==> src/rtl/synapse_integrator_if.sv <==
// Purpose : bundles the spike, weight-write, parameter-write and output signals of synapse_integrator.
// Latency : n/a (wiring only).
// Backpressure: none; every signal is sampled or driven on every clock edge.
//
// Signals (master = stimulus side, slave = integrator):
//   spike_in        [N_IN]         one bit per presynaptic spike
//   load_w, w_addr, w_data         weight write strobe, index, signed value
//   load_params, new_decay_shift,
//   new_I_max, new_I_min           parameter write strobe and new values
//   clr_sat                        clears the sticky saturation flag
//   I_out           [WIDTH] signed registered synaptic current
//   sat_flag                       sticky saturation indicator
interface synapse_integrator_if #(
    parameter int WIDTH = 16,
    parameter int N_IN  = 4
);
    localparam int AW = $clog2(N_IN);

    logic        [N_IN-1:0]  spike_in;
    logic                    load_w;
    logic        [AW-1:0]    w_addr;
    logic signed [WIDTH-1:0] w_data;
    logic                    load_params;
    logic        [3:0]       new_decay_shift;
    logic signed [WIDTH-1:0] new_I_max;
    logic signed [WIDTH-1:0] new_I_min;
    logic                    clr_sat;
    logic signed [WIDTH-1:0] I_out;
    logic                    sat_flag;

    modport master (
        output spike_in, load_w, w_addr, w_data,
        output load_params, new_decay_shift, new_I_max, new_I_min,
        output clr_sat,
        input  I_out, sat_flag
    );

    modport slave (
        input  spike_in, load_w, w_addr, w_data,
        input  load_params, new_decay_shift, new_I_max, new_I_min,
        input  clr_sat,
        output I_out, sat_flag
    );
endinterface

==> src/rtl/synapse_integrator.sv <==
// Purpose : leaky synaptic current integrator; sums weights of spiking inputs, decays by arithmetic shift, clamps.
// Latency : one cycle from spike_in sample to I_out.
// Backpressure: none; a new update is accepted on every clock edge.
//
// Ports:
//   clk  - rising-edge clock
//   rst  - asynchronous active-high reset (I_out=0, weights=0, shift=4, full-range bounds, flag clear)
//   bus  - synapse_integrator_if.slave (spikes, weight/parameter writes, clr_sat, I_out, sat_flag)
// Build option: define SYN_SAT_FLAG_EN to include the sticky saturation flag; otherwise sat_flag is 0.
module synapse_integrator #(
    parameter int WIDTH = 16,
    parameter int N_IN  = 4
) (
    input  logic                 clk,
    input  logic                 rst,
    synapse_integrator_if.slave  bus
);

    localparam int AW = $clog2(N_IN);
    // Headroom: one bit for I_out - D, AW bits for the spike sum, one spare.
    // Nothing can wrap before the clamp.
    localparam int SW = WIDTH + AW + 2;

    localparam logic signed [WIDTH-1:0] I_MAX_RST = {1'b0, {(WIDTH-1){1'b1}}};
    localparam logic signed [WIDTH-1:0] I_MIN_RST = {1'b1, {(WIDTH-1){1'b0}}};

    logic signed [WIDTH-1:0] r_weight [N_IN];
    logic signed [WIDTH-1:0] r_I_out;
    logic signed [WIDTH-1:0] r_I_max;
    logic signed [WIDTH-1:0] r_I_min;
    logic        [3:0]       r_decay_shift;

    logic signed [WIDTH-1:0] w_decay;
    logic signed [SW-1:0]    w_spike_sum;
    logic signed [SW-1:0]    w_next_wide;
    logic                    w_above;
    logic                    w_below;
    logic signed [WIDTH-1:0] w_I_next;
    logic                    w_params_ok;
    logic        [3:0]       w_shift_lim;

    // Shift of zero means "no leak", not "subtract everything".
    always_comb begin
        w_decay = '0;
        if (r_decay_shift != 4'd0) begin
            w_decay = r_I_out >>> r_decay_shift;
        end
    end

    // All spiking inputs contribute in the same cycle, using the weights
    // held before any same-cycle weight write.
    always_comb begin
        w_spike_sum = '0;
        for (int k = 0; k < N_IN; k++) begin
            if (bus.spike_in[k]) begin
                w_spike_sum = w_spike_sum + SW'(r_weight[k]);
            end
        end
    end

    assign w_next_wide = SW'(r_I_out) - SW'(w_decay) + w_spike_sum;
    assign w_above     = (w_next_wide > SW'(r_I_max));
    assign w_below     = (w_next_wide < SW'(r_I_min));

    always_comb begin
        w_I_next = w_next_wide[WIDTH-1:0];
        if (w_above) begin
            w_I_next = r_I_max;
        end else if (w_below) begin
            w_I_next = r_I_min;
        end
    end

    // An inverted bound pair is rejected as a whole; oversized shifts saturate
    // at WIDTH-1 so the leak never exceeds the value itself.
    assign w_params_ok = (bus.new_I_min <= bus.new_I_max);
    assign w_shift_lim = (int'(bus.new_decay_shift) >= WIDTH) ? 4'(WIDTH - 1)
                                                               : bus.new_decay_shift;

    always_ff @(posedge clk or posedge rst) begin
        if (rst) begin
            r_I_out       <= '0;
            r_decay_shift <= 4'd4;
            r_I_max       <= I_MAX_RST;
            r_I_min       <= I_MIN_RST;
        end else begin
            r_I_out <= w_I_next;
            if (bus.load_params && w_params_ok) begin
                r_decay_shift <= w_shift_lim;
                r_I_max       <= bus.new_I_max;
                r_I_min       <= bus.new_I_min;
            end
        end
    end

    // Address decode by exact match only, so indices >= N_IN select nothing.
    always_ff @(posedge clk or posedge rst) begin
        if (rst) begin
            for (int k = 0; k < N_IN; k++) begin
                r_weight[k] <= '0;
            end
        end else begin
            for (int k = 0; k < N_IN; k++) begin
                if (bus.load_w && (bus.w_addr == AW'(k))) begin
                    r_weight[k] <= bus.w_data;
                end
            end
        end
    end

    assign bus.I_out = r_I_out;

`ifdef SYN_SAT_FLAG_EN
    logic r_sat_flag;

    // New saturation wins over a same-cycle clear.
    always_ff @(posedge clk or posedge rst) begin
        if (rst) begin
            r_sat_flag <= 1'b0;
        end else if (w_above || w_below) begin
            r_sat_flag <= 1'b1;
        end else if (bus.clr_sat) begin
            r_sat_flag <= 1'b0;
        end
    end

    assign bus.sat_flag = r_sat_flag;
`else
    logic w_unused_clr_sat;

    assign w_unused_clr_sat = bus.clr_sat;
    assign bus.sat_flag     = 1'b0;
`endif

endmodule

==> src/flat_wrapper.sv <==
// flat-port wrapper written by rule: the top's interface ports become plain ports
module synapse_integrator_flat 
#(
    parameter int WIDTH = 16,
    parameter int N_IN  = 4
)
  (clk, rst, bus_spike_in, bus_load_w, bus_w_addr, bus_w_data, bus_load_params, bus_new_decay_shift, bus_new_I_max, bus_new_I_min, bus_clr_sat, bus_I_out, bus_sat_flag);
  synapse_integrator_if #(.WIDTH(WIDTH), .N_IN(N_IN)) bus_i ();
  input  logic clk;
  input  logic rst;
  input wire logic [$bits(bus_i.spike_in)-1:0] bus_spike_in;
  input wire logic [$bits(bus_i.load_w)-1:0] bus_load_w;
  input wire logic [$bits(bus_i.w_addr)-1:0] bus_w_addr;
  input wire logic [$bits(bus_i.w_data)-1:0] bus_w_data;
  input wire logic [$bits(bus_i.load_params)-1:0] bus_load_params;
  input wire logic [$bits(bus_i.new_decay_shift)-1:0] bus_new_decay_shift;
  input wire logic [$bits(bus_i.new_I_max)-1:0] bus_new_I_max;
  input wire logic [$bits(bus_i.new_I_min)-1:0] bus_new_I_min;
  input wire logic [$bits(bus_i.clr_sat)-1:0] bus_clr_sat;
  output wire logic [$bits(bus_i.I_out)-1:0] bus_I_out;
  output wire logic [$bits(bus_i.sat_flag)-1:0] bus_sat_flag;
  assign bus_i.spike_in = bus_spike_in;
  assign bus_i.load_w = bus_load_w;
  assign bus_i.w_addr = bus_w_addr;
  assign bus_i.w_data = bus_w_data;
  assign bus_i.load_params = bus_load_params;
  assign bus_i.new_decay_shift = bus_new_decay_shift;
  assign bus_i.new_I_max = bus_new_I_max;
  assign bus_i.new_I_min = bus_new_I_min;
  assign bus_i.clr_sat = bus_clr_sat;
  assign bus_I_out = bus_i.I_out;
  assign bus_sat_flag = bus_i.sat_flag;
  synapse_integrator #(.WIDTH(WIDTH), .N_IN(N_IN)) u_core (.clk(clk), .rst(rst), .bus(bus_i));
endmodule
==> config.mk <==
export PLATFORM = asap7
export DESIGN_NAME = synapse_integrator_flat
export DESIGN_NICKNAME = d
export VERILOG_FILES = /design/src/rtl/synapse_integrator_if.sv /design/src/rtl/synapse_integrator.sv /design/src/flat_wrapper.sv
export SDC_FILE = /design/constraint.sdc
export NUM_CORES = 1
export LEC_CHECK = 0
export BUFFER_PORTS_ARGS = -buffer_cell BUFx2_ASAP7_75t_R
export CAP_MARGIN = 20
export CORE_MARGIN = 1
export CORE_UTILIZATION = 50
export CORNER = TC
export CTS_BUF_LIST = BUFx16f_ASAP7_75t_R
export DETAILED_ROUTE_END_ITERATION = 8
export PLACE_DENSITY_LB_ADDON = 0.15
export SYNTH_ARGS = -nofsm -noshare
export SYNTH_HDL_FRONTEND = slang
export SYNTH_SLANG_ARGS = --single-unit
==> constraint.sdc <==
# times in ps, capacitances in fF
create_clock -name clk -period 2870 [get_ports clk]
set_input_delay 287 -clock clk [delete_from_list [all_inputs] [get_ports clk]]
set_output_delay 287 -clock clk [all_outputs]
set_load 0.5 [all_outputs]
==> asap7_excerpts/config.mk <==
# From asap7/config.mk (excerpt)
# A value set with ?= is a default, which the design's own settings replace.
export DONT_USE_CELLS          = *x1p*_ASAP7* *xp*_ASAP7*
export DONT_USE_CELLS          += SDF* ICG*
export IO_PLACER_H             ?= M4
export IO_PLACER_V             ?= M5
export MIN_ROUTING_LAYER       ?= M2
export MIN_CLK_ROUTING_LAYER   ?= M4
export MAX_ROUTING_LAYER       ?= M7
==> asap7_excerpts/tech.lef <==
# From asap7/lef/asap7_tech_1x_201209.lef (excerpt)
LAYER M2
  TYPE ROUTING ;
  DIRECTION HORIZONTAL ;
  WIDTH 0.018 ;
  PITCH 0.045 0.036 ;
END M2
LAYER M3
  TYPE ROUTING ;
  DIRECTION VERTICAL ;
  PITCH 0.036 ;
  WIDTH 0.018 ;
END M3
LAYER M4
  TYPE ROUTING ;
  DIRECTION HORIZONTAL ;
  PITCH 0.048 ;
  WIDTH 0.024 ;
END M4
LAYER M5
  TYPE ROUTING ;
  DIRECTION VERTICAL ;
  PITCH 0.048 ;
  WIDTH 0.024 ;
END M5
LAYER M6
  TYPE ROUTING ;
  DIRECTION HORIZONTAL ;
  PITCH 0.064 ;
  WIDTH 0.032 ;
END M6
LAYER M7
  TYPE ROUTING ;
  DIRECTION VERTICAL ;
  PITCH 0.064 ;
  WIDTH 0.032 ;
  TYPE ROUTING ;
  DIRECTION VERTICAL ;
END M7
# From asap7/lef/asap7sc7p5t_28_R_1x_220121a.lef (excerpt)
SITE asap7sc7p5t
  CLASS CORE ;
  SIZE 0.054 BY 0.270 ;
END asap7sc7p5t
==> asap7_excerpts/setRC.tcl <==
# From asap7/setRC.tcl (excerpt)
# kohm/um and fF/um, for estimates until the routed wires are extracted.
set_layer_rc -layer M2 -resistance 4.62311E-02 -capacitance 1.84542E-01
set_layer_rc -layer M3 -resistance 3.63251E-02 -capacitance 1.53955E-01
set_layer_rc -layer M4 -resistance 2.03083E-02 -capacitance 1.89434E-01
set_layer_rc -layer M5 -resistance 1.93005E-02 -capacitance 1.71593E-01
set_layer_rc -layer M6 -resistance 1.18619E-02 -capacitance 1.76146E-01
set_layer_rc -layer M7 -resistance 1.25311E-02 -capacitance 1.47030E-01
set_wire_rc -signal -resistance 3.23151E-02 -capacitance 1.73323E-01
set_wire_rc -clock -resistance 5.13971E-02 -capacitance 1.44549E-01
==> asap7_excerpts/cells.lib <==
/* An excerpt, not the whole library; the values are those that the flow read. It holds, for a
   selection of cell families, the type with the most instances after synthesis (run 1). Some cells
   of the worst setup path after synthesis (run 1) are included. Some of that path's arcs have their
   delay table, with only the index points near the path's slews and loads. Of an arc's conditions,
   only those that set its delay on the path are kept. Further tables are examples, with their first
   few index points only. Units and nominal conditions, the same in each file, are given once.
   Everything else is left out. */
/* asap7/lib/NLDM/asap7sc7p5t_AO_RVT_TT_nldm_211120.lib.gz */
library (asap7sc7p5t_AO_RVT_TT_nldm_211120) {
  delay_model : table_lookup;
  capacitive_load_unit (1,ff);
  leakage_power_unit : "1pW";
  time_unit : "1ps";
  voltage_unit : "1V";
  input_threshold_pct_fall : 50;
  input_threshold_pct_rise : 50;
  nom_temperature : 25;
  nom_voltage : 0.7;
  output_threshold_pct_fall : 50;
  output_threshold_pct_rise : 50;
  slew_lower_threshold_pct_fall : 10;
  slew_lower_threshold_pct_rise : 10;
  slew_upper_threshold_pct_fall : 90;
  slew_upper_threshold_pct_rise : 90;
  operating_conditions (PVT_0P7V_25C) {
    process : 1;
    temperature : 25;
    voltage : 0.7;
  }
  lu_table_template (delay_template_7x7_x1) {
    variable_1 : input_net_transition;
    variable_2 : total_output_net_capacitance;
  }
  cell (AO21x1_ASAP7_75t_R) {
    area : 0.08748;
    pin (Y) {
      direction : output;
      function : "(A1 * A2) + (B)";
      max_capacitance : 46.08;
      timing () {
        related_pin : "A1";
        timing_sense : positive_unate;
        timing_type : combinational;
        cell_fall (delay_template_7x7_x1) {
          index_1 ("40, 80");
          index_2 ("0.72, 1.44");
          values ( \
            "29.9196, 33.0527", \
            "37.4254, 40.6912" \
          );
        }
      }
    }
    pin (A1) {
      direction : input;
      capacitance : 0.556025;
      rise_capacitance : 0.556025;
      fall_capacitance : 0.547479;
    }
    pin (A2) {
      direction : input;
      capacitance : 0.57002;
      rise_capacitance : 0.57002;
      fall_capacitance : 0.56961;
    }
    pin (B) {
      direction : input;
      capacitance : 0.570737;
      rise_capacitance : 0.56451;
      fall_capacitance : 0.570737;
    }
  }
}
/* asap7/lib/NLDM/asap7sc7p5t_INVBUF_RVT_TT_nldm_220122.lib.gz */
library (asap7sc7p5t_INVBUF_RVT_TT_nldm_211120) {
  lu_table_template (delay_template_7x7_x1) {
    variable_1 : input_net_transition;
    variable_2 : total_output_net_capacitance;
  }
  cell (BUFx2_ASAP7_75t_R) {
    area : 0.0729;
    pin (Y) {
      direction : output;
      function : "A";
      max_capacitance : 92.16;
      timing () {
        related_pin : "A";
        timing_sense : positive_unate;
        timing_type : combinational;
        cell_fall (delay_template_7x7_x1) {
          index_1 ("5, 10, 20, 40");
          index_2 ("1.44, 2.88, 5.76, 11.52, 23.04");
          values ( \
            "18.469, 21.5177, 26.7805, 36.4587, 55.2937", \
            "20.1543, 23.2247, 28.4881, 38.1668, 57.0363", \
            "23.8343, 26.8191, 32.0155, 41.7962, 60.6564", \
            "30.2713, 33.4216, 38.7057, 48.4234, 67.1997" \
          );
        }
      }
    }
    pin (A) {
      direction : input;
      capacitance : 0.534279;
      rise_capacitance : 0.534279;
      fall_capacitance : 0.53423;
    }
  }
  cell (INVx1_ASAP7_75t_R) {
    area : 0.04374;
    leakage_power () {
      value : 51.1588;
    }
    pin (Y) {
      direction : output;
      function : "!A";
      max_capacitance : 46.08;
    }
    pin (A) {
      direction : input;
      capacitance : 0.619928;
      rise_capacitance : 0.619928;
      fall_capacitance : 0.619647;
    }
  }
  cell (INVx2_ASAP7_75t_R) {
    area : 0.05832;
    pin (Y) {
      direction : output;
      function : "!A";
      max_capacitance : 92.16;
      timing () {
        related_pin : "A";
        timing_sense : negative_unate;
        timing_type : combinational;
        cell_rise (delay_template_7x7_x1) {
          index_1 ("5, 10");
          index_2 ("5.76, 11.52");
          values ( \
            "15.2047, 26.5584", \
            "16.9408, 28.3718" \
          );
        }
      }
    }
    pin (A) {
      direction : input;
      capacitance : 1.19281;
      rise_capacitance : 1.19281;
      fall_capacitance : 1.19161;
    }
  }
}
/* asap7/lib/NLDM/asap7sc7p5t_OA_RVT_TT_nldm_211120.lib.gz */
library (asap7sc7p5t_OA_RVT_TT_nldm_211120) {
  lu_table_template (delay_template_7x7_x1) {
    variable_1 : input_net_transition;
    variable_2 : total_output_net_capacitance;
  }
  power_lut_template (power_template_7x7_x1) {
    variable_1 : input_transition_time;
    variable_2 : total_output_net_capacitance;
  }
  cell (OA21x2_ASAP7_75t_R) {
    area : 0.10206;
    leakage_power () {
      value : 177.822;
    }
    pin (Y) {
      direction : output;
      function : "(A1 * B) + (A2 * B)";
      max_capacitance : 92.16;
      timing () {
        related_pin : "A2";
        timing_sense : positive_unate;
        timing_type : combinational;
        cell_fall (delay_template_7x7_x1) {
          index_1 ("10, 20");
          index_2 ("1.44, 2.88");
          values ( \
            "25.1128, 28.5773", \
            "28.2634, 31.7266" \
          );
        }
      }
      internal_power () {
        related_pin : "B";
        when : "(!A1 * A2)";
        rise_power (power_template_7x7_x1) {
          index_1 ("5, 10, 20");
          index_2 ("1.44, 2.88, 5.76");
          values ( \
            "0.171632, 0.179926, 0.188341", \
            "0.167973, 0.176017, 0.184647", \
            "0.163838, 0.167562, 0.176935" \
          );
        }
      }
    }
    pin (A1) {
      direction : input;
      capacitance : 0.554684;
      rise_capacitance : 0.547145;
      fall_capacitance : 0.554684;
    }
    pin (A2) {
      direction : input;
      capacitance : 0.584891;
      rise_capacitance : 0.583924;
      fall_capacitance : 0.584891;
    }
    pin (B) {
      direction : input;
      capacitance : 0.572654;
      rise_capacitance : 0.572654;
      fall_capacitance : 0.565111;
    }
  }
}
/* asap7/lib/NLDM/asap7sc7p5t_SEQ_RVT_TT_nldm_220123.lib */
library (asap7sc7p5t_SEQ_RVT_TT_nldm_220123) {
  power_lut_template (passive_power_template_7x1) {
    variable_1 : input_transition_time;
  }
  cell (DFFASRHQNx1_ASAP7_75t_R) {
    area : 0.37908;
    leakage_power () {
      value : 288.555;
    }
    pin (QN) {
      direction : output;
      function : "IQN";
      max_capacitance : 46.08;
    }
    pin (CLK) {
      direction : input;
      capacitance : 0.462899;
      rise_capacitance : 0.462899;
      fall_capacitance : 0.461096;
      internal_power () {
        when : "(!D * !RESETN * !SETN * !QN)";
        rise_power (passive_power_template_7x1) {
          index_1 ("5, 10");
          values ( \
            "0.267014, 0.264108" \
          );
        }
      }
    }
    pin (D) {
      direction : input;
      capacitance : 0.561679;
      rise_capacitance : 0.561679;
      fall_capacitance : 0.558755;
    }
    pin (RESETN) {
      direction : input;
      capacitance : 0.73979;
      rise_capacitance : 0.73979;
      fall_capacitance : 0.737324;
    }
    pin (SETN) {
      direction : input;
      capacitance : 1.07945;
      rise_capacitance : 1.07724;
      fall_capacitance : 1.07945;
    }
    ff (IQN,IQNN) {
      clear : "!SETN";
      clocked_on : "CLK";
      next_state : "!D";
      preset : "!RESETN";
    }
  }
}
/* asap7/lib/NLDM/asap7sc7p5t_SIMPLE_RVT_TT_nldm_211120.lib.gz */
library (asap7sc7p5t_SIMPLE_RVT_TT_nldm_211120) {
  lu_table_template (delay_template_7x7_x1) {
    variable_1 : input_net_transition;
    variable_2 : total_output_net_capacitance;
  }
  cell (FAx1_ASAP7_75t_R) {
    area : 0.20412;
    pin (CON) {
      direction : output;
      function : "(!A * !B) + (!A * !CI) + (!B * !CI)";
      max_capacitance : 46.08;
      timing () {
        related_pin : "CI";
        timing_sense : negative_unate;
        timing_type : combinational;
        when : "(!A * B)";
        cell_rise (delay_template_7x7_x1) {
          index_1 ("5, 10, 20, 40");
          index_2 ("0.72, 1.44, 2.88");
          values ( \
            "18.5292, 24.3588, 35.7799", \
            "20.0723, 25.8776, 37.3081", \
            "23.0903, 28.9828, 40.3977", \
            "29.4827, 35.5839, 47.0042" \
          );
        }
      }
    }
    pin (SN) {
      direction : output;
      function : "(A * B * !CI) + (A * !B * CI) + (!A * B * CI) + (!A * !B * !CI)";
      max_capacitance : 46.08;
    }
    pin (A) {
      direction : input;
      capacitance : 1.82696;
      rise_capacitance : 1.82329;
      fall_capacitance : 1.82696;
    }
    pin (B) {
      direction : input;
      capacitance : 1.99671;
      rise_capacitance : 1.99586;
      fall_capacitance : 1.99671;
    }
    pin (CI) {
      direction : input;
      capacitance : 1.49446;
      rise_capacitance : 1.4923;
      fall_capacitance : 1.49446;
    }
  }
  cell (NAND2x1_ASAP7_75t_R) {
    area : 0.08748;
    leakage_power () {
      value : 91.2355;
    }
    pin (Y) {
      direction : output;
      function : "(!A) + (!B)";
      max_capacitance : 46.08;
    }
    pin (A) {
      direction : input;
      capacitance : 0.990183;
      rise_capacitance : 0.990183;
      fall_capacitance : 0.953971;
    }
    pin (B) {
      direction : input;
      capacitance : 0.990331;
      rise_capacitance : 0.988843;
      fall_capacitance : 0.990331;
    }
  }
  cell (NOR3x1_ASAP7_75t_R) {
    area : 0.16038;
    pin (Y) {
      direction : output;
      function : "(!A * !B * !C)";
      max_capacitance : 46.08;
      timing () {
        related_pin : "C";
        timing_sense : negative_unate;
        timing_type : combinational;
        cell_rise (delay_template_7x7_x1) {
          index_1 ("10, 20, 40");
          index_2 ("0.72, 1.44");
          values ( \
            "13.4877, 16.3987", \
            "15.7965, 18.8082", \
            "18.843, 22.2497" \
          );
        }
      }
    }
    pin (A) {
      direction : input;
      capacitance : 1.31584;
      rise_capacitance : 1.31584;
      fall_capacitance : 1.31276;
    }
    pin (B) {
      direction : input;
      capacitance : 1.27821;
      rise_capacitance : 1.22697;
      fall_capacitance : 1.27821;
    }
    pin (C) {
      direction : input;
      capacitance : 1.2352;
      rise_capacitance : 1.17855;
      fall_capacitance : 1.2352;
    }
  }
}
# Cells and area after synthesis (run 1), for the excerpt's cell types
# synth_cell_usage
cell	count	total_area_um2
NAND2x1	203	17.758
OA21x2	175	17.860
INVx1	149	6.517
DFFASRHQNx1	116	43.973
AO21x1	103	9.010
BUFx2	69	5.030
FAx1	20	4.082
NOR3x1	11	1.764
INVx2	3	0.175
types not in the excerpt (57)	904	111.843
all cells	1753	218.015

# Cell delays on the worst setup path before layout (run 1)
# OpenSTA, ideal clock, no wires.
# synth_path_start
path_type	input -> register
port_arrival_ps	287.0
# synth_arcs
cell	arc	edges	in_slew_ps	load_fF	arc_delay_ps
INVx2	A to Y	fall to rise	0.0	6.05	14.0
BUFx2	A to Y	rise to rise	27.9	5.38	32.9
BUFx2	A to Y	rise to rise	27.5	7.15	36.4
OA21x2	A1 to Y	rise to rise	35.1	0.98	28.9
OAI22x1	B1 to Y	rise to fall	10.8	0.44	10.2
AO32x1	B1 to Y	fall to fall	12.8	0.53	29.5
BUFx2	A to Y	fall to fall	10.8	2.58	22.9
FAx1	B to CON	fall to rise	13.4	0.62	22.3
INVx1	A to Y	rise to fall	34.6	1.49	16.9
FAx1	CI to CON	fall to rise	18.4	2.18	34.3
INVx1	A to Y	rise to fall	57.6	3.71	31.8
AND3x1	B to Y	fall to fall	36.9	0.58	23.6
(+17 left out)	-	-	-	-	-
MAJx2	C to Y	fall to fall	10.7	1.93	30.1
MAJx2	C to Y	fall to fall	14.0	0.96	28.7
MAJx2	C to Y	fall to fall	12.3	2.67	32.4
OA21x2	A2 to Y	fall to fall	16.7	1.13	26.5
AOI21x1	B to Y	fall to rise	10.3	1.49	15.0
FAx1	CI to SN	rise to fall	20.5	2.07	66.9
AO21x1	A1 to Y	fall to fall	51.4	0.57	31.4
AO21x1	B to Y	fall to fall	10.1	1.70	26.1
AO21x1	B to Y	fall to fall	16.3	4.44	37.2
BUFx2	A to Y	fall to fall	33.7	9.01	42.1
NOR3x1	C to Y	fall to rise	34.6	1.06	19.6
OA31x2	A3 to Y	rise to rise	19.6	0.56	26.9
# synth_path_end
arrival_ps	1500.5
required_ps	2851.0
slack_ps	1350.5

==> results.cfg, run 1 <==
[global_routing]
gr-total-overflow = 0
use_m3_pct = 21.2
m2_usage_pct = 26.8
grt_use_m4_pct = 2.48
grt_pass1_wl_mm = 7.44
grt_max_degree = 73
track_usage_pct = 10.8
grt_pass1_vias = 14600
top_usage_layer = M2

[logic_synthesis]
seq_area_frac_synth_pct = 20.2
synth_cells = 1753
synth_ff_type = DFFASRHQNx1
ys.warnings.count = 1
ys_ff_latch = 116
synth-async-reset-ratio_pct = 100
yosysUniqueCellTypes = 66
post_synth.cell_area_avg_um2 = 0.124
syn-cell-area_um2 = 218

[cts]
h-tree-depth = 4
cts.path.max_buffers = 2
numCtsBuffers = 17
root_buffer = BUFx16f
postCtsSetupBuffers = 0
path_clk_slew_ps = 11
cts_resized = 0
cts_hold_buf = 0
clock_latency_ps = 65
cts.sinks = 116
cts_tree = done

[worst_setup_path]
crit_fanout = 48
endpoint_kind = register
slowest_stage = FAx1
critPathLaunchType = input port
worst_r2r_path_depth = 36
ff2ff_setup_slack_ps = 1449
max_stage_delay_ps = 126
crit_top_cell = MAJx2
cp.required_ps = 2910
timing.rr.start = u_core.r_weight[49]$_DFFE_PP0P_
worstSetupPathType = in -> reg
arrival_ps = 1769
worstReg2RegEnd = u_core.bus.I_out[14]$_DFF_PP0_

[timing]
clock_skew_ps = 8.66
slew_headroom_pct = 20.9
setup-tns-final_ps = 0
period_share_pct = 60.3
clock.fmax_ghz = 0.578
tightest_slew_ps = 253
slew_viol_final = 0
rsz0062_at_grt = false
setup_viol_count_final = 0
layout_min_cycle_time_ps = 1730
hold_viol = 0

[detailed_routing]
dr_wl_m3_mm = 2.29
viasPerCell = 8.20
wl_m2_mm = 1.94
routed_wl_mm = 4.71
drc = 0
wl_per_cell_um = 2.32
first_pass_iters = 5
antenna_left = 0
num_vias = 16700
m4RoutedLength_um = 388
drtIter0Drc = 362

[status]
run_status = finished clean

[layout]
syn2layout_area_growth_pct = 5.80
fillers = 2388
final_nets = 1950
drive_gt1_share_pct = 39.0
n_antenna_cell = 0

[worst_hold_path]
hold_path_end = u_core.r_weight[3]$_DFFE_PP0P_
hold_start = u_core.r_weight[3]$_DFFE_PP0P_
hold_class = reg -> reg
hold_path_depth = 2

[floorplanning]
io_pins = 80
floorplan.initialDensity_pct = 50.3
rows = 77
fp.coreArea_um2 = 433
fp.dieW_um = 22.9
die-area_um2 = 524
die_y_um = 22.9

[placed_design]
dp_hpwl_mm = 3.65
portBuffers = 77
gp_congestion = 0.582

[flow_run]
cap_viol_max_count = 0
==> cell usage after synthesis, types with 6 or more instances <==
| cell type | count | area (um2) |
|---|---|---|
| AND4x1 | 21 | 2.14 |
| OA211x2 | 59 | 6.88 |
| AO211x2 | 9 | 2.10 |
| AND3x2 | 6 | 0.612 |
| INVx1 | 149 | 6.52 |
| MAJx2 | 76 | 9.97 |
| NOR3x1 | 11 | 1.76 |
| AO21x1 | 103 | 9.01 |
| NAND3x1 | 17 | 2.73 |
| DFFASRHQNx1 | 116 | 44.0 |
| OA21x2 | 175 | 17.9 |
| FAx1 | 20 | 4.08 |
| AND5x1 | 11 | 1.28 |
| OR4x1 | 19 | 1.94 |
| BUFx3 | 12 | 1.05 |
| AND4x2 | 6 | 0.700 |
| AOI211x1 | 15 | 2.62 |
| AO22x1 | 10 | 1.31 |
| BUFx6f | 12 | 1.75 |
| BUFx2 | 69 | 5.03 |
| OAI22x1 | 6 | 0.875 |
| AO32x1 | 15 | 1.75 |
| AO221x1 | 20 | 2.92 |
| NOR2x1 | 55 | 4.81 |
| AO31x2 | 23 | 5.37 |
| OR5x1 | 11 | 1.28 |
| XNOR2x2 | 68 | 10.9 |
| AOI21x1 | 39 | 4.55 |
| OAI21x1 | 43 | 5.02 |
| AND3x1 | 66 | 5.77 |
| NAND2x1 | 203 | 17.8 |
| OA31x2 | 21 | 4.59 |
| OR2x2 | 36 | 3.15 |
| XOR2x2 | 18 | 2.89 |
| AND2x2 | 73 | 6.39 |
| OR3x1 | 67 | 5.86 |
==> worst max path at each step <==
stage / from / to / slack [ps] / cells past startpoint
finish: bus_spike_in[0] / u_core.bus.I_out[14]$_DFF_PP0_ / 1140 / 37
global route: bus_spike_in[0] / u_core.bus.I_out[14]$_DFF_PP0_ / 1088 / 37
CTS: bus_spike_in[0] / u_core.bus.I_out[14]$_DFF_PP0_ / 1165 / 37
detailed placement: bus_spike_in[1] / u_core.bus.I_out[14]$_DFF_PP0_ / 1102 / 37
global placement: bus_spike_in[1] / u_core.bus.I_out[14]$_DFF_PP0_ / 1111 / 37
floorplan: bus_spike_in[0] / u_core.bus.I_out[14]$_DFF_PP0_ / 1351 / 41
==> per-stage QoR <==
step                      instances  util [%]  instance area, um2  hold slack (ps)  setup slack (ps)
final                          2033      53.2                 231             70.8              1140
after global routing           2033      53.2                 231             74.2              1088
after CTS                      2033      53.2                 231             71.5              1165
after detailed placement       2002      51.7                 224             70.9              1102
after global placement         2002      51.7                 224             70.4              1111
after floorplan                1868         -                 223             69.0              1351
==> sequential cells by signal (all words and copies together) (netlist names) <==
| signal | cells |
|---|---|
| u_core.r_weight | 64 |
| u_core.r_I_min | 16 |
| u_core.bus.I_out | 16 |
| u_core.r_decay_shift | 4 |
| u_core.r_I_max | 16 |
==> layout by cell type, fill, tap and decap left out, drive strengths merged, types with 55 or more instances in the layout <==
master     netlist  layout
OA21           175     175
AND2            77      77
INV            152     166
OR3             70      70
NAND2          206     206
MAJ             77      77
XNOR2           71      71
NOR2            55      55
DFFASRHQN      116     116
TIEHI            1     116
OA211           59      59
BUF            105     102
AND3            73      73
AO21           106     106
==> area by class of cell <==
class | count | area (um2) | area share [%]
Clock buffer | 17 | 5.45 | 2.36
Tap cell | 154 | 4.49 | 1.95
Sequential cell | 116 | 44.0 | 19.1
Timing Repair Buffer | 85 | 6.31 | 2.74
Multi-Input combinational cell | 1378 | 157 | 68.3
Tie cell | 117 | 5.12 | 2.22
Clock inverter | 14 | 1.11 | 0.480
Inverter | 152 | 6.72 | 2.91
==> logic make-up (layout without fill, tap and decap cells) <==
logic type | after synthesis | after routing | synth area share, %
compound gates | 569 | 569 | 32.0
fa+ha+maj | 97 | 97 | 6.51
simple gates | 622 | 622 | 27.1
flops | 116 | 116 | 20.2
buf+inv | 257 | 268 | 7.55
xor+xnor | 90 | 90 | 6.65
other cells | 2 | 117 | 0.0401
==> metal layers <==
layer | vias up | part of all wire, %
M1 | 6328 | -
M2 | 9446 | 41
M3 | 829 | 49
M4 | 75 | 8.2
M5 | 0 | 1.9
M6 | 0 | 0
M7 | - | 0
==> worst max-delay path, delay by kind of cell <==
kind,cells,cell delay (ps)
AOI/OAI and AO/OA,14,465
adders and majority gates,10,435
buffers and inverters,5,249
and+or+nand+nor,6,230
xor gates and xnor gates,2,71
Power of run 1 is left out: the tool's default activity adds up to more than one toggle a clock period on the data nets, which glitch-free logic cannot reach.
==> inputs of run 2 (changes only) <==
- clock period: 2870 -> 1790 ps (I/O delays scaled with it)
==> results.cfg, run 2 (synthesized netlist as in run 1, its figures left out) <==
[status]
run_status = finished clean

[global_routing]
use_m3_pct = 21.1
grt_max_degree = 73
top_usage_layer = M2
m2_usage_pct = 27.0
gr-total-overflow = 0
grt_pass1_wl_mm = 7.46
grt_use_m4_pct = 2.36
track_usage_pct = 10.9
grt_pass1_vias = 14600

[cts]
cts.path.max_buffers = 2
cts_tree = done
root_buffer = BUFx16f
clock_latency_ps = 64
cts.sinks = 116
cts_resized = 0
h-tree-depth = 4
numCtsBuffers = 17
cts_hold_buf = 0
path_clk_slew_ps = 11
postCtsSetupBuffers = 0

[flow_run]
cap_viol_max_count = 0

[floorplanning]
fp.coreArea_um2 = 433
io_pins = 80
floorplan.initialDensity_pct = 50.3
die-area_um2 = 524
rows = 77
die_y_um = 22.9
fp.dieW_um = 22.9

[detailed_routing]
drtIter0Drc = 323
viasPerCell = 8.24
routed_wl_mm = 4.74
first_pass_iters = 4
num_vias = 16800
wl_per_cell_um = 2.33
drc = 0
antenna_left = 0

[worst_hold_path]
hold_start = u_core.r_weight[3]$_DFFE_PP0P_
hold_class = reg -> reg

[timing]
setup-tns-final_ps = 0
hold_ws_ps = 70.5
rsz0062_at_grt = false
clock_skew_ps = 8.79
period_share_pct = 83.9
tightest_slew_ps = 236
setup_viol_count_final = 0
clock.fmax_ghz = 0.666
layout_min_cycle_time_ps = 1502
slew_headroom_pct = 26.2
hold_viol = 0
slew_viol_final = 0

[layout]
ff_latch_area_um2 = 44.0
final_nets = 1952
fillers = 2360
top_register = u_core.r_weight
multiInputGateArea_um2 = 157
mostFrequentLayoutCells = 203 x NAND2x1, 175 x OA21x2, 148 x INVx1
drive_gt1_share_pct = 39.1
largest_register_ffs = 64
final_common_cell = NAND2x1
syn2layout_area_growth_pct = 6.16
final_cells = 2036
final_core_util_pct = 53.4
n_antenna_cell = 0

[worst_setup_path]
timing.rr.start = u_core.r_weight[49]$_DFFE_PP0P_
cp-startpoint = bus_spike_in[0]
worstSetupPathType = in -> reg
crit_fanout = 47
endpoint_kind = register
critPathLaunchType = input port
cp.required_ps = 1826
crit_top_cell = MAJx2
max_stage_delay_ps = 124
slowest_stage = FAx1
arrival_ps = 1538

[placed_design]
portBuffers = 77
dp.cells = 2004
gp_congestion = 0.587
dp_hpwl_mm = 3.65
## run 2: layout make-up
type	instances	area share, %
clock buffers	17	2.36
clock inverters	15	0.737
inverters	152	2.90
multi-input cells	1378	68.0
flip-flops and latches	116	19.0
well taps	154	1.94
tie cells	117	2.21
repair buffers	87	2.80
## run 2: worst max-delay path: cells and delay by family
family / cells / cell delay [ps]
compound gates: 12 / 438
xor+xnor: 2 / 71
fa+ha+maj: 10 / 423
buf+inv: 5 / 135
simple gates: 8 / 269
## run 2: layer usage
layer	up-vias	routed length, um
M1	6336	-
M2	9517	1970
M7	-	0
M5	0	100
M3	826	2310
M4	93	362
M6	0	0
## run 2: through the flow
| stage | worst slack (ps) | cell area, um2 |
|---|---|---|
| after floorplan | 378 | 223 |
| after global placement | 258 | 224 |
| after detailed placement | 248 | 224 |
| after CTS | 305 | 231 |
| after global routing | 257 | 231 |
| final | 288 | 231 |
## run 2: worst paths after layout
check | to | slack [ps] | depth (start not counted)
worst max register to register | u_core.bus.I_out[14]$_DFF_PP0_ | 370 | 35
worst min-delay path | u_core.r_weight[3]$_DFFE_PP0P_ | 70 | 2
worst min register to register | u_core.r_weight[3]$_DFFE_PP0P_ | 70 | 2
min in group asynchronous | u_core.r_I_min[4]$_DFFE_PP0P_ | 150 | 2
worst max-delay path | u_core.bus.I_out[14]$_DFF_PP0_ | 288 | 37
max in group asynchronous | u_core.r_I_max[13]$_DFFE_PP1P_ | 1429 | 3
Power of run 2 is left out for the same reason.
==> inputs of run 3 (changes only) <==
- clock period: 1790 -> 1380 ps (I/O delays scaled with it)
==> results.cfg, run 3 (synthesized netlist as in run 1, its figures left out) <==
[status]
run_status = complete, but fails checks
violations = slew limit

[layout]
final_cells = 2047
top_register = u_core.r_weight
ff_latch_area_um2 = 44.0
fillers = 2397
final_common_cell = NAND2x1
final_core_util_pct = 53.5
largest_register_ffs = 64
multiInputGateArea_um2 = 157
n_antenna_cell = 0
drive_gt1_share_pct = 39.4
final_nets = 1963
syn2layout_area_growth_pct = 6.37
mostFrequentLayoutCells = 203 x NAND2x1, 175 x OA21x2, 150 x INVx1

[cts]
cts.path.max_buffers = 2
path_clk_slew_ps = 12
cts_hold_buf = 0
root_buffer = BUFx16f
cts_tree = done
numCtsBuffers = 17
h-tree-depth = 4
cts.sinks = 116
clock_latency_ps = 69

[worst_setup_path]
critPathLaunchType = register
arrival_ps = 1384
endpoint = u_core.bus.I_out[14]$_DFF_PP0_
crit_fanout = 9
endpoint_kind = register
worstReg2RegEnd = u_core.bus.I_out[14]$_DFF_PP0_
slowest_stage = FAx1
cp-startpoint = u_core.r_weight[49]$_DFFE_PP0P_
worstSetupPathType = reg -> reg
worst_r2r_path_depth = 32
ff2ff_setup_slack_ps = 34
max_stage_delay_ps = 120
cp.required_ps = 1419
crit_top_cell = MAJx2
timing.rr.start = u_core.r_weight[49]$_DFFE_PP0P_

[timing]
clock.fmax_ghz = 0.743
slew_viol_final = 26
postLayoutSetupSlackWorst_ps = 34.4
hold_viol = 0
tightest_slew_ps = 329
setup_viol_count_final = 0
layout_min_cycle_time_ps = 1346
slew_headroom_pct = -2.79
period_share_pct = 97.5
rsz0062_at_grt = false
setup-tns-final_ps = 0
clock_skew_ps = 14.9

[placed_design]
dp_slack_ps = 12.5
dp.cells = 2014
dp_hpwl_mm = 3.66
portBuffers = 77
gp_congestion = 0.573

[floorplanning]
die_y_um = 22.9
rows = 77
floorplan.initialDensity_pct = 50.3
die-area_um2 = 524
fp.dieW_um = 22.9
io_pins = 80
fp.coreArea_um2 = 433

[detailed_routing]
first_pass_iters = 4
num_vias = 16700
antenna_left = 0
viasPerCell = 8.18
routed_wl_mm = 4.72
drc = 0
wl_per_cell_um = 2.31
drtIter0Drc = 324

[global_routing]
grt_max_degree = 116
track_usage_pct = 10.9
grt_pass1_vias = 14900
gr-total-overflow = 0
grt_pass1_wl_mm = 7.47

[worst_hold_path]
hold_class = reg -> reg

[flow_run]
cap_viol_max_count = 0
-- run 3: worst min-delay path by stage --
stage                                    start                              end  slack, ps  cells after the start
2_1_floorplan   u_core.r_I_max[12]$_DFFE_PP1P_   u_core.r_I_max[12]$_DFFE_PP1P_         69                      2
3_3_place_gp   u_core.r_weight[19]$_DFFE_PP0P_  u_core.r_weight[19]$_DFFE_PP0P_         70                      2
3_5_place_dp   u_core.r_weight[18]$_DFFE_PP0P_  u_core.r_weight[18]$_DFFE_PP0P_         70                      2
4_1_cts                                    rst    u_core.r_I_max[4]$_DFFE_PP1P_         65                      2
5_1_grt                                    rst    u_core.r_I_max[4]$_DFFE_PP1P_         69                      2
6_report       u_core.r_weight[18]$_DFFE_PP0P_  u_core.r_weight[18]$_DFFE_PP0P_         70                      2
-- run 3: routing by layer --
layer	part of all wire, %	vias to the layer above	wire length, um	GRT usage (%)
M1	-	6359	-	-
M2	41	9467	1930	26.4
M3	49	834	2320	21.6
M4	8.2	84	389	2.95
M5	1.8	0	83	2.09
M6	0	0	0	0
M7	0	-	0	0
-- run 3: stage by stage --
stage               hold WS, ps  cell area (um2)
finish                     70.3              232
global route               68.7              232
CTS                        64.8              232
detailed placement         70.2              225
global placement           70.4              225
floorplan                  69.0              223
-- run 3: layout make-up --
type,count,share of cell area (%)
Multi-Input combinational cell,1378,67.9
Clock buffer,17,2.35
Inverter,152,2.90
Tap cell,154,1.94
Sequential cell,116,19.0
Clock inverter,15,0.490
Timing Repair Buffer,98,3.24
Tie cell,117,2.21
-- run 3: worst max-delay path, delay by kind of cell, from the launching register on --
family | cells | cell delay (ps)
adders and majority gates | 11 | 509
buffers and inverters | 2 | 54
xor gates and xnor gates | 3 | 134
DFF | 1 | 91
and+or+nand+nor | 7 | 200
AOI/OAI and AO/OA | 9 | 319
-- run 3: timing repair --
| item | in CTS | in global routing |
|---|---|---|
| setup buffers | 0 | 1 |
| resized for setup | 0 | 0 |
| endpoints found under the setup margin | 0 | 6 |
Power of run 3 is left out for the same reason.
